File: src/rtl/memory_pkg.sv
// Shared definitions for the memory group: default geometry, a ceil-log2
// helper and the width rule for occupancy counters.
package memory_pkg;

    localparam int DEFAULT_WIDTH = 8;
    localparam int DEFAULT_DEPTH = 4;

    // Ceiling log2, evaluated at elaboration time for pointer widths.
    function automatic int clog2(input int value);
        int result;
        int v;
        result = 0;
        v = value - 1;
        while (v > 0) begin
            result = result + 1;
            v = v >> 1;
        end
        return result;
    endfunction

    // An occupancy counter must also represent the "completely full" value,
    // so it needs one bit more than a pointer.
    function automatic int count_width(input int addr_w);
        return addr_w + 1;
    endfunction

endpackage

File: src/rtl/fifo_mem.sv
// DEPTH x WIDTH register array with a synchronous write port, an
// asynchronous read port and a synchronous clear on reset.
module fifo_mem
    import memory_pkg::*;
#(
    parameter int WIDTH  = DEFAULT_WIDTH,
    parameter int DEPTH  = DEFAULT_DEPTH,
    parameter int ADDR_W = clog2(DEPTH)
) (
    input  logic              clock,
    input  logic              reset,
    input  logic              we,
    input  logic [ADDR_W-1:0] waddr,
    input  logic [WIDTH-1:0]  wdata,
    input  logic [ADDR_W-1:0] raddr,
    output logic [WIDTH-1:0]  rdata
);

    logic [WIDTH-1:0] mem [DEPTH];

    // Storage: cleared on reset so the read port shows zero after power-up.
    always_ff @(posedge clock) begin
        if (reset) begin
            for (int i = 0; i < DEPTH; i++) begin
                mem[i] <= '0;
            end
        end else if (we) begin
            mem[waddr] <= wdata;
        end
    end

    // Asynchronous read gives first-word fall-through at the FIFO level.
    assign rdata = mem[raddr];

endmodule

File: src/rtl/latch_fifo.sv
// Small first-word-fall-through FIFO placed after the latch stage.
//
// Handshake: a word moves on a rising edge only when enable is 1 and both
// sides agree in that cycle -- push when in_valid & in_ready, pop when
// out_valid & out_ready. in_ready and out_valid are decoded from registered
// occupancy only, so neither depends combinationally on in_valid or
// out_ready. A full FIFO refuses a push even if a pop happens in the same
// cycle; an empty FIFO never pops.
module latch_fifo
    import memory_pkg::*;
#(
    parameter int WIDTH = DEFAULT_WIDTH,
    parameter int DEPTH = DEFAULT_DEPTH,
    localparam int ADDR_W  = clog2(DEPTH),
    localparam int COUNT_W = count_width(ADDR_W)
) (
    input  logic               clock,
    input  logic               reset,
    input  logic               enable,
    input  logic               in_valid,
    input  logic [WIDTH-1:0]   in_data,
    output logic               in_ready,
    output logic               out_valid,
    output logic [WIDTH-1:0]   out_data,
    input  logic               out_ready,
    output logic [COUNT_W-1:0] count,
    output logic               full,
    output logic               empty,
    output logic               overflow
);

    logic [ADDR_W-1:0]  wr_ptr;
    logic [ADDR_W-1:0]  rd_ptr;
    logic [COUNT_W-1:0] count_q;
    logic               overflow_q;
    logic               push;
    logic               pop;

    // Status flags come straight from the registered count.
    assign full      = (count_q == COUNT_W'(DEPTH));
    assign empty     = (count_q == '0);
    assign in_ready  = !full;
    assign out_valid = !empty;
    assign count     = count_q;
    assign overflow  = overflow_q;

    assign push = enable & in_valid & in_ready;
    assign pop  = enable & out_valid & out_ready;

    // Pointers, occupancy and the sticky overflow flag.
    always_ff @(posedge clock) begin
        if (reset) begin
            wr_ptr     <= '0;
            rd_ptr     <= '0;
            count_q    <= '0;
            overflow_q <= 1'b0;
        end else begin
            // Pointers wrap naturally at ADDR_W bits since DEPTH is a power of two.
            if (push) begin
                wr_ptr <= wr_ptr + ADDR_W'(1);
            end
            if (pop) begin
                rd_ptr <= rd_ptr + ADDR_W'(1);
            end
            case ({push, pop})
                2'b10:   count_q <= count_q + COUNT_W'(1);
                2'b01:   count_q <= count_q - COUNT_W'(1);
                default: count_q <= count_q;
            endcase
            // Only an enabled attempt counts as a lost word.
            if (enable && in_valid && full) begin
                overflow_q <= 1'b1;
            end
        end
    end

    fifo_mem #(
        .WIDTH (WIDTH),
        .DEPTH (DEPTH),
        .ADDR_W(ADDR_W)
    ) u_mem (
        .clock(clock),
        .reset(reset),
        .we   (push),
        .waddr(wr_ptr),
        .wdata(in_data),
        .raddr(rd_ptr),
        .rdata(out_data)
    );

endmodule

File: config.mk
export PLATFORM = ihp-sg13g2
export DESIGN_NAME = latch_fifo
export DESIGN_NICKNAME = d
export VERILOG_FILES = /design/src/rtl/memory_pkg.sv /design/src/rtl/fifo_mem.sv /design/src/rtl/latch_fifo.sv
export SDC_FILE = /design/constraint.sdc
export NUM_CORES = 1
export LEC_CHECK = 0
export BUFFER_PORTS_ARGS = -buffer_cell sg13g2_buf_2
export CORE_MARGIN = 17
export CORE_UTILIZATION = 45
export DETAILED_ROUTE_END_ITERATION = 8
export GPL_TIMING_DRIVEN = 0
export PLACE_DENSITY_LB_ADDON = 0.15
export SLEW_MARGIN = 20
export SYNTH_ARGS = -nofsm -noshare
export SYNTH_HDL_FRONTEND = slang
export SYNTH_SLANG_ARGS = --single-unit
export TNS_END_PERCENT = 5
File: constraint.sdc
create_clock -name clock -period 2.4 [get_ports clock]
set_input_delay 0.12 -clock clock [delete_from_list [all_inputs] [get_ports clock]]
set_output_delay 0.12 -clock clock [all_outputs]
set_load 0.05 [all_outputs]
---- Word level (Yosys, flattened, before mapping) ----
Memory sizes are Yosys's and may differ from the RTL's. A register that Yosys moved wholly into a read port is not among the register bits.
Cells that the tools add are included.
word-level totals
  memories kept ........................... 1
  output and inout bits ................... 16
  register bits after elaboration ......... 8
  RAM bits ................................ 32
  input port bits ......................... 13
memories
  name       depth  bits a word  rd ports  clocked after memory_dff  write ports  RTL line        text
  u_mem.mem  4      8            1         1                         4            fifo_mem.sv:19  logic [WIDTH-1:0] mem [DEPTH];
operators by class
  equality and inequality tests ........... 3
  multiplexer cells ....................... 11
  bitwise logic cells ..................... 4
  reduce and logical (&&, ||, !) cells .... 7
  add/sub/neg operators ................... 4
operators by type and width
  kind                 count
  $mux 8               1
  $reduce_or 8->1      1
  $mux 1               6
  $mux 2               3
  $pmux 3 s2           1
  $add 2x1->2 const B  2
  $and 1x1->1          4
  $add 3x1->3 const B  1
  $eq 3x3->1 const B   1
  $logic_not 3->1      1
  $sub 3x1->3 const B  1
  $eq 2x1->1 const B   1
  $eq 2x2->1 const B   1
  $logic_and 1x1->1    2
  $logic_not 1->1      2
  $reduce_bool 2->1    1

---- Logic depth before layout (Yosys ltp) ----
Gate-level depths: netlist (run 1).
  depth in word-level cells ............... 8
  gate-level depth with buffers ........... 6
  gate-level depth less buffers ........... 5

---- Hierarchy ----
Synthesis (run 1) repeated with hierarchy kept, for this count alone.
second synthesis, totals
  cell total of the unflattened synthesis .. 192
  area, all modules ....................... 3,871.9 um^2
by module, submodules not included
  module      cells an instance  times used  area each (um^2)
  fifo_mem    140                1           3,060.9
  latch_fifo  52                 1           811.0

---- Worst setup path after synthesis (run 1) ----
No wires, ideal clock.
  path kind ............................... reg-to-reg
  start point ............................. reg count_q[2], in the netlist count[2]
  end point ............................... reg with a tool-made name
  slack ................................... 0.594 ns
  data arrival time ....................... 1.682 ns
  period minus slack after synthesis ...... 1.806 ns
  cell stages (with the launch flop) ...... 7
  setup time .............................. 0.124 ns
  data required time ...................... 2.276 ns
  cells stage by stage .................... dfrbpq_1 > buf_4 > nor3_1 > inv_1 > nand3_1 > xor2_1 > nor2_1
RTL lines
  what                      RTL line          text
  start: declaration        latch_fifo.sv:34  logic [COUNT_W-1:0] count_q;
  start signal: assignment  latch_fifo.sv:66  2'b10: count_q <= count_q + COUNT_W'(1);
  start signal: assignment  latch_fifo.sv:67  2'b01: count_q <= count_q - COUNT_W'(1);
  start signal: assignment  latch_fifo.sv:68  default: count_q <= count_q;

---- Final worst setup path (run 1) ----
  start point ............................. reg count_q[1], in the netlist count[1]
  end point ............................... out in_ready
between the ends
  word-level cells in the longest chain between the ends .. 2
RTL lines
  what              RTL line          text
  $eq 3x3->1        latch_fifo.sv:40  assign full = (count_q == COUNT_W'(DEPTH));
  $logic_not 1->1   latch_fifo.sv:42  assign in_ready = !full;
  end: declaration  latch_fifo.sv:22  output logic in_ready,
Every way passes these cells.

==> results of run 1 <==
-- registers in the layout, indices dropped and copies added, names as in the netlist, named ones only --
register   count
wr_ptr         2
count          3
rd_ptr         2
u_mem.mem     32
overflow       1
-- cells in the final DEF, fill, tap and decap left out, drive strengths merged, types with 8 or more instances in the layout --
cell type / n
o21ai: 28
inv: 12
a21oi: 39
dfrbpq: 42
tiehi: 42
nand3: 14
nor2: 8
nand2b: 9
mux4: 8
nand2: 9
nand4: 18
buf: 75
-- area by class of cell --
type | instances | share of cell area
repair buffers | 44 | 0.07453
clock inverters | 6 | 0.006674
multi-input cells | 151 | 0.3437
plain buffers | 22 | 0.05895
tie cells | 42 | 0.06229
flip-flops and latches | 42 | 0.4205
clock buffers | 9 | 0.02670
inverters | 6 | 0.006674
-- where the power goes --
group / switching, uW / total [uW] / internal (uW)
Sequential: 6.53 / 969 / 963
Combinational: 81.0 / 128 / 46.8
Clock: 164 / 310 / 145
Total: 252 / 1410 / 1150
-- cells by family after synthesis --
kind of cell / Yosys count
AOI/OAI and AO/OA: 69
and+or+nand+nor: 69
other: 1
muxes: 9
buffers and inverters: 28
xor gates and xnor gates: 4
DFF: 42
-- per-layer routing --
metal / global-route usage / up-vias / wire (um)
Metal5: 0 / - / 0
Metal1: - / 1007 / -
Metal2: 0.1844 / 884 / 4133
Metal4: 0 / 0 / 361
Metal3: 0.1258 / 58 / 3957
-- worst register-to-register path, stage by stage (launching register included) --
cell and delay [ps]:
sg13g2_dfrbpq_1 190, sg13g2_buf_1 140, sg13g2_nor2_2 160, sg13g2_and2_1 140
sg13g2_buf_8 80, sg13g2_buf_1 200, sg13g2_buf_8 140, sg13g2_buf_1 200
sg13g2_o21ai_1 110, sg13g2_a21oi_1 100
-- per-stage QoR --
step	util	cells
floorplan	-	263
global route	0.5704	322
detailed placement	0.5514	307
finish	0.5704	322
global placement	0.5353	288
CTS	0.5704	322
-- path summary, 6_finish.rpt --
check                                 from         endpoint  slack (ps)  depth (start not counted)
worst max register to register    count[1]  u_mem.mem[0][6]         800                          9
worst max-delay path              count[1]         in_ready         580                          9
worst min register to register    overflow         overflow         290                          2
worst min-delay path            in_data[1]  u_mem.mem[3][1]          80                          3
==> flow_summary_export.csv, run 1 <==
group,metric,value,unit
status,run_status,"finished, final reports clean",
placement,input_output_buffers,25,
route,remaining_drc_errors,0,
global_route,first_global_vias,2099,
floorplanning,tap_cells,0,
clocking,cts_buffer_count,9,
finish,seqCellArea,2058,sq um
sta,worst_pin_slew,290.5,ps
placement,estimated_wirelength_of_the_detail_placed_design,6.325,mm
logic_synthesis,synth_most_common_cell,"sg13g2_dfrbpq_1",
floorplanning,core_region_area,8578,sq um
finish,num-nets-final,331,
worst_setup_path,crit_required,2280,ps
sta,report.final.setup_viol,0,
placement,gp_routability_congestion,0.4729,
finish,area_delta_synth_final,20.29,%
worst_setup_path,critical_path.max_fanout,8,
floorplanning,floorplan.die_area,16660,sq um
floorplanning,die_ht,129.1,um
sta,final.setup.tns,0,ps
placement,preCtsSetupSlack,808.2,ps
clocking,cts.htree.levels,3,
pwr,power_density,287.6,nW/um^2
logic_synthesis,syn_area_per_cell,18.32,sq um
sta,finalClockSkew,6.350,ps
logic_synthesis,synth_sequential_area_ratio,0.5058,
logic_synthesis,synth_comb_area_leader,"compound AO/OA/AOI/OAI gates",
logic_synthesis,post-synth-top-area-cell,"sg13g2_dfrbpq_1",
worst_setup_path,arrival,1700,ps
route,length_of_the_first_detailed_routing_pass_in_iterations,4,
global_route,globalRouteTotalUtil,0.07591,
flow_run,timing.max_cap.violations,0,
sta,achievable-frequency,548.8,MHz
worst_setup_path,crit_path_top_delay_cell,"sg13g2_buf_1",
logic_synthesis,synth_top_area_share,0.5058,
logic_synthesis,synth_compound_area_frac,0.1601,
sta,finalHoldViolCount,0,
clocking,worst_skew_pair.late_latency,230,ps
logic_synthesis,share_of_synthesized_cell_area_in_and_or_nand_and_nor_gates,0.1597,
clocking,cts-root-to-sink-buffers,2,
global_route,grt_first_pass_wirelength,13.51,mm
clocking,cts_setup_buffers,0,
global_route,globalRoute.totalOverflow,0,
logic_synthesis,post_synth_mux_area_share,0.07939,
finish,fin_area,4893,sq um
sta,drv_fanout,0,
floorplanning,die_width,129.1,um
finish,multiInputGateArea,1682,sq um
logic_synthesis,syn_area,4068,sq um
sta,maxSlewViolCount,0,
floorplanning,start_util,0.4742,
worst_setup_path,critical_path.startpoint_type,"flip-flop",
worst_setup_path,crit_top_cell,"sg13g2_buf_1",
route,vias,1949,
min_path,tightest_hold_check_type,"in -> reg",
clocking,cts-resized-gates,0,
route,routed_wire_length_per_instance,26.25,um
clocking,cts.clk_slew.worst_paths,50,ps
sta,postLayoutSetupSlackWorst,577.8,ps
logic_synthesis,synth_top_cells_by_count,"sg13g2_dfrbpq_1 (42), sg13g2_a21oi_1 (36), sg13g2_o21ai_1 (28)",
logic_synthesis,synth-warning-count,1,
sta,timing.slew.headroom,0.8841,
logic_synthesis,synth.top_cells.by_area,"sg13g2_dfrbpq_1 (51%), sg13g2_a21oi_1 (8.0%), sg13g2_mux4_1 (7.5%), sg13g2_o21ai_1 (6.2%), sg13g2_nand4_1 (4.8%)",
clocking,cts_hold_buffers,0,
logic_synthesis,postSynthCellCount,222,
worst_setup_path,crit_buf_inv,7,
floorplanning,boundaryPins,29,
route,via_count_normalized_by_instance_count,6.053,
finish,insertedDiodeCount,0,
logic_synthesis,synth.lib_cells_used.distinct,30,
logic_synthesis,synth-main-ff-cell,"sg13g2_dfrbpq_1",
sta,period_needed,1822,ps
finish,fillers,495,
route,route.antenna.remaining_nets,0,
placement,dpl_cell_area,4730,sq um
logic_synthesis,synthXorXnorAreaFrac,0.01427,
route,finalWirelength,8.452,mm
finish,layout-drive-gt1-share,0.1646,
sta,whs,79.52,ps
pwr,irDropWorstVdd,2.467,mV
worst_setup_path,critical_path.cell_chain,"buf_1 -> nor2_2 -> and2_1 -> buf_8 -> buf_1 -> buf_8 -> buf_1 -> inv_1 -> buf_2",
clocking,cts_num_sinks,42,
global_route,grt_max_degree,9,
floorplanning,core.rowCount,24,
worst_setup_path,endpoint_kind,"output pin",
worst_setup_path,worst_path_largest_cell_delay,200,ps
clocking,cts.root.buffer_cell,"sg13g2_buf_4",
logic_synthesis,ff_latch_count_synth,42,
global_route,number_of_antenna_violations_at_the_first_check_in_global_routing,0,
worst_setup_path,timing.setup.critical_path_class,"reg -> out",
pwr,p_total,1407,uW
clocking,tritoncts,"built",
sta,rsz0062_at_grt,"no",
route,drt-initial-drc-count,66,
sta,period_share,0.7593,
pwr,power_leakage,0.2476,uW
worst_setup_path,crit_path_max_delay_family,"buffers and inverters",
Power figures use the tool's default switching activity.
==> run 2, diff against run 1 <==
==> constraint.sdc (replaced) <==
create_clock -name clock -period 1.85 [get_ports clock]
set_input_delay 0.0925 -clock clock [delete_from_list [all_inputs] [get_ports clock]]
set_output_delay 0.0925 -clock clock [all_outputs]
set_load 0.05 [all_outputs]
==> run 2 against run 1 <==
Against the previous run: sequential power up 30%; sequential share of layout area about the same; critical path type unchanged; utilization about the same; register-to-register slack got worse by 480 ps.
==> flow_summary_export.csv, run 2 (synthesis results as in run 1) <==
group,metric,value,unit
sta,rsz0062_at_grt,"no",
sta,period_needed,1712,ps
worst_setup_path,timing.rr.end,"u_mem.mem[0][6]",
worst_setup_path,critical_path.startpoint_type,"flip-flop",
route,route.metal3.wl,3.957,mm
status,run_status,"finished, final reports clean",
placement,input_output_buffers,25,
sta,finalClockSkew,7.196,ps
placement,estimated_wirelength_of_the_detail_placed_design,6.325,mm
floorplanning,die_ht,129.1,um
min_path,worstHoldEndpoint,"u_mem.mem[3][1]",
worst_setup_path,critical_path.max_fanout,8,
sta,final.setup.tns,0,ps
finish,multiInputGateArea,1682,sq um
route,route.antenna.remaining_nets,0,
pwr,power_leakage,0.2477,uW
route,drt-initial-drc-count,63,
route,remaining_drc_errors,0,
min_path,timing.hold.worst.start,"in_data[1]",
placement,dpl_cell_area,4730,sq um
pwr,power_density,372.6,nW/um^2
global_route,first_global_vias,2099,
worst_setup_path,r2r_setup_slack,320,ps
clocking,cts_hold_buffers,0,
finish,num-nets-final,331,
global_route,number_of_antenna_violations_at_the_first_check_in_global_routing,0,
worst_setup_path,timing.setup.critical_path_class,"reg -> out",
placement,place_inst,307,
sta,postLayoutSetupSlackWorst,138.4,ps
route,via_count_normalized_by_instance_count,6.043,
finish,mostFrequentLayoutCells,"sg13g2_dfrbpq_1 (42), sg13g2_tiehi (42), sg13g2_a21oi_1 (36)",
sta,drv_fanout,0,
floorplanning,core_region_area,8578,sq um
sta,maxSlewViolCount,0,
placement,gp_routability_congestion,0.4729,
pwr,p_total,1824,uW
clocking,tritoncts,"built",
clocking,worst_skew_pair.late_latency,230,ps
worst_setup_path,endpoint_kind,"output pin",
route,finalWirelength,8.459,mm
sta,timing.slew.headroom,0.8830,
clocking,cts-root-to-sink-buffers,2,
floorplanning,start_util,0.4742,
clocking,cts.clk_slew.worst_paths,50,ps
clocking,cts-resized-gates,0,
floorplanning,die_width,129.1,um
route,length_of_the_first_detailed_routing_pass_in_iterations,4,
clocking,cts_num_sinks,42,
min_path,hold_depth,3,
global_route,grt_max_degree,9,
sta,worst_pin_slew,293.4,ps
placement,preCtsSetupSlack,258.2,ps
finish,insertedDiodeCount,0,
sta,report.final.setup_viol,0,
worst_setup_path,arrival,1620,ps
global_route,globalRoute.totalOverflow,0,
worst_setup_path,ff2ff_path_depth,9,
min_path,tightest_hold_check_type,"in -> reg",
floorplanning,tap_cells,0,
finish,seqCellArea,2058,sq um
finish,area_delta_synth_final,20.34,%
sta,achievable-frequency,584.3,MHz
clocking,cts_buffer_count,9,
global_route,grt_first_pass_wirelength,13.51,mm
finish,largest_register_ffs,32,
route,vias,1946,
finish,fillers,494,
route,routed_wire_length_per_instance,26.27,um
finish,fin_area,4895,sq um
finish,layout.cells.non_filler,322,
flow_run,timing.max_cap.violations,0,
route,metal4WireLength,252,um
worst_setup_path,critical_path.reg2reg.startpoint,"count[1]",
sta,period_share,0.9252,
finish,layout-drive-gt1-share,0.1677,
finish,largest_register,"u_mem.mem",
global_route,globalRouteTotalUtil,0.07591,
floorplanning,core.rowCount,24,
worst_setup_path,crit_required,1760,ps
route,detail_route.wirelength.metal2,4.215,mm
pwr,irDropWorstVdd,3.200,mV
floorplanning,floorplan.die_area,16660,sq um
clocking,cts_setup_buffers,0,
clocking,cts.root.buffer_cell,"sg13g2_buf_4",
clocking,cts.htree.levels,3,
floorplanning,boundaryPins,29,
sta,finalHoldViolCount,0,
run 2: cell count changes in the layout (fill, tap and decap cells not counted):
cell and change:
sg13g2_buf_2 +1, sg13g2_buf_1 -1
run 2: worst max-delay path by stage:
stage	slack (ps)	endpoint	from	cells after the start
global route	20	in_ready	count[1]	9
global placement	730	u_mem.mem[0][7]	count[1]	5
CTS	40	full	count[1]	8
floorplan	40	flip-flop	count[2]	6
finish	140	in_ready	count[1]	9
detailed placement	260	u_mem.mem[0][6]	count[1]	9
run 2: area by class of cell:
type / instances / share of cell area
multi-input cells: 151 / 0.3436
inverters: 6 / 0.006672
clock inverters: 6 / 0.006672
clock buffers: 9 / 0.02669
repair buffers: 44 / 0.07487
tie cells: 42 / 0.06227
plain buffers: 22 / 0.05893
flip-flops and latches: 42 / 0.4203
run 2: through the flow:
| stage | hold WS [ps] | util |
|---|---|---|
| 2_1_floorplan | 198.3 | - |
| 3_3_place_gp | 270.9 | 0.5353 |
| 3_5_place_dp | 283.0 | 0.5514 |
| 4_1_cts | 47.10 | 0.5704 |
| 5_1_grt | 39.14 | 0.5706 |
| 6_report | 57.15 | 0.5706 |
run 2: power breakdown:
part	internal, uW	total (uW)	switching (uW)
clock network	188	400	212
registers	1250	1260	8.44
logic	60.8	166	105
run 2: metal layers:
| layer | vias up | share of wire | global-route usage |
|---|---|---|---|
| Metal5 | - | 0.0041 | 0 |
| Metal1 | 1006 | - | - |
| Metal3 | 49 | 0.47 | 0.1258 |
| Metal2 | 888 | 0.50 | 0.1844 |
| Metal4 | 3 | 0.030 | 0 |
run 2: critical path, stage by stage (launching register included):
cell and delay [ps]:
sg13g2_dfrbpq_1 190, sg13g2_buf_1 140, sg13g2_nor2_2 160, sg13g2_and2_1 140, sg13g2_buf_8 80, sg13g2_buf_1 210, sg13g2_buf_8 140, sg13g2_buf_2 150
sg13g2_inv_1 50, sg13g2_buf_2 140
==> run 3, diff against run 2 <==
--- a/config.mk
+++ b/config.mk
@@ -10,7 +10,7 @@
 export CORE_UTILIZATION = 45
 export DETAILED_ROUTE_END_ITERATION = 8
 export GPL_TIMING_DRIVEN = 0
-export PLACE_DENSITY_LB_ADDON = 0.15
+export PLACE_DENSITY = 0.66
 export SLEW_MARGIN = 20
 export SYNTH_ARGS = -nofsm -noshare
 export SYNTH_HDL_FRONTEND = slang
==> constraint.sdc (replaced) <==
create_clock -name clock -period 1.9 [get_ports clock]
set_input_delay 0.095 -clock clock [delete_from_list [all_inputs] [get_ports clock]]
set_output_delay 0.095 -clock clock [all_outputs]
set_load 0.05 [all_outputs]
==> run 3 against run 2 <==
Against the previous run: clock-buffer cell count unchanged; setup slack better by 72 ps; total power down 2.3%; die area unchanged; wire length up 1.9%; utilization unchanged; clock skew up 4.8 ps; sequential power down 3%; non-clock buffer count unchanged; combinational power down 3%; global-route usage about the same; flip-flop and latch count unchanged; critical path type unchanged; largest cell class unchanged.
==> flow_summary_export.csv, run 3 (synthesis results as in run 1) <==
group,metric,value,unit
min_path,tightest_hold_check_type,"in -> reg",
route,length_of_the_first_detailed_routing_pass_in_iterations,4,
min_path,timing.hold.worst.start,"reset",
sta,finalClockSkew,12.03,ps
floorplanning,boundaryPins,29,
sta,timing.slew.headroom,0.8889,
sta,report.final.setup_viol,0,
floorplanning,floorplan.die_area,16660,sq um
worst_setup_path,critical_path.reg2reg.startpoint,"count[1]",
finish,fillers,482,
floorplanning,die_width,129.1,um
route,routed_wire_length_per_instance,26.77,um
sta,period_share,0.8892,
finish,num-nets-final,331,
route,route.antenna.remaining_nets,0,
worst_setup_path,critical_path.max_fanout,8,
global_route,number_of_antenna_violations_at_the_first_check_in_global_routing,0,
worst_setup_path,ff2ff_path_depth,9,
worst_setup_path,crit_required,1800,ps
clocking,cts.root.buffer_cell,"sg13g2_buf_4",
status,run_status,"finished, final reports clean",
route,drt-initial-drc-count,123,
route,remaining_drc_errors,0,
finish,area_delta_synth_final,20.34,%
pwr,power_density,364.0,nW/um^2
global_route,first_global_vias,2011,
pwr,p_total,1782,uW
floorplanning,start_util,0.4742,
route,vias,1915,
sta,drv_fanout,0,
worst_setup_path,worstSetupStartpoint,"count[1]",
floorplanning,die_ht,129.1,um
finish,mostFrequentLayoutCells,"sg13g2_dfrbpq_1 (42), sg13g2_tiehi (42), sg13g2_a21oi_1 (36)",
worst_setup_path,r2r_setup_slack,420,ps
min_path,worstHoldEndpoint,"count[2]",
floorplanning,core.rowCount,24,
floorplanning,tap_cells,0,
global_route,grt_max_degree,9,
clocking,tritoncts,"built",
global_route,globalRouteTotalUtil,0.07604,
worst_setup_path,arrival,1590,ps
worst_setup_path,timing.setup.critical_path_class,"reg -> out",
floorplanning,core_region_area,8578,sq um
pwr,power_leakage,0.2477,uW
flow_run,timing.max_cap.violations,0,
finish,largest_register_ffs,32,
clocking,cts_num_sinks,42,
global_route,grt_first_pass_wirelength,13.54,mm
sta,postLayoutSetupSlackWorst,210.4,ps
finish,insertedDiodeCount,0,
sta,period_needed,1690,ps
placement,estimated_wirelength_of_the_detail_placed_design,6.366,mm
clocking,cts_buffer_count,9,
worst_setup_path,endpoint_kind,"output pin",
placement,preCtsSetupSlack,347.9,ps
sta,finalHoldViolCount,0,
sta,achievable-frequency,591.9,MHz
clocking,cts_setup_buffers,0,
route,via_count_normalized_by_instance_count,5.947,
finish,largest_register,"u_mem.mem",
sta,worst_pin_slew,278.4,ps
finish,layout-drive-gt1-share,0.1677,
clocking,cts.clk_slew.worst_paths,50,ps
clocking,worst_skew_pair.late_latency,240,ps
clocking,cts-root-to-sink-buffers,2,
sta,rsz0062_at_grt,"no",
clocking,cts.htree.levels,3,
worst_setup_path,timing.rr.end,"u_mem.mem[0][4]",
sta,final.setup.tns,0,ps
route,finalWirelength,8.619,mm
global_route,globalRoute.totalOverflow,0,
placement,gp_routability_congestion,0.4551,
min_path,hold_depth,2,
worst_setup_path,critical_path.startpoint_type,"flip-flop",
sta,maxSlewViolCount,0,
pwr,irDropWorstVdd,3.495,mV
clocking,cts_hold_buffers,0,
placement,input_output_buffers,25,
==> run 3: cell counts in the layout (fill, tap and decap cells not counted) <==
Identical to the previous run, type by type.
==> run 3: critical path, cell delays in order, from the launching register on <==
cell and delay (ps):
sg13g2_dfrbpq_1 190, sg13g2_buf_1 140, sg13g2_nor2_2 160, sg13g2_and2_1 140, sg13g2_buf_8 80, sg13g2_buf_2 140, sg13g2_buf_8 110, sg13g2_buf_1 190
sg13g2_buf_2 200
==> run 3: final cells by class <==
| type | instances | area [sq um] | area share |
|---|---|---|---|
| sequential | 42 | 2058 | 0.4203 |
| clock buffer | 9 | 130.6 | 0.02669 |
| tie | 42 | 304.8 | 0.06227 |
| inverter | 6 | 32.66 | 0.006672 |
| clock inverter | 6 | 32.66 | 0.006672 |
| multi-input combinational | 151 | 1682 | 0.3436 |
| timing repair buffer | 44 | 366.5 | 0.07487 |
| buffer | 22 | 288.5 | 0.05893 |
==> run 3: what timing repair did <==
| action | 4_1_cts | 5_1_grt |
|---|---|---|
| setup endpoints to repair | 0 | 2 |
| endpoints found under the hold margin | 0 | 0 |
| resized for setup | 0 | 1 |
==> run 3: routing by layer <==
metal | GRT usage | vias to the layer above | wire length (um)
Metal1 | - | 1001 | -
Metal2 | 0.1951 | 856 | 4458
Metal3 | 0.1180 | 56 | 3844
Metal4 | 0.0002873 | 2 | 307
Metal5 | 0 | - | 9
==> run 3: power breakdown <==
| part | internal [uW] | total [uW] | switching [uW] |
|---|---|---|---|
| clock | 184 | 397 | 213 |
| sequential | 1220 | 1220 | 8.08 |
| combinational | 59.2 | 161 | 102 |
| total | 1460 | 1780 | 323 |
==> run 3: worst max-delay path by stage <==
stage	end	cells after the start
floorplan	flip-flop	6
global placement	u_mem.mem[0][6]	5
detailed placement	u_mem.mem[0][6]	9
CTS	full	8
global route	in_ready	9
finish	full	8
==> run 3: stage by stage <==
step	instance area (sq um)	util	hold WS [ps]	std cells
after global routing	4895	0.5706	42.15	322
final	4895	0.5706	41.29	322
after CTS	4893	0.5704	38.53	322
after global placement	4592	0.5353	272.0	288
after detailed placement	4730	0.5514	276.0	307
after floorplan	4365	-	200.8	263
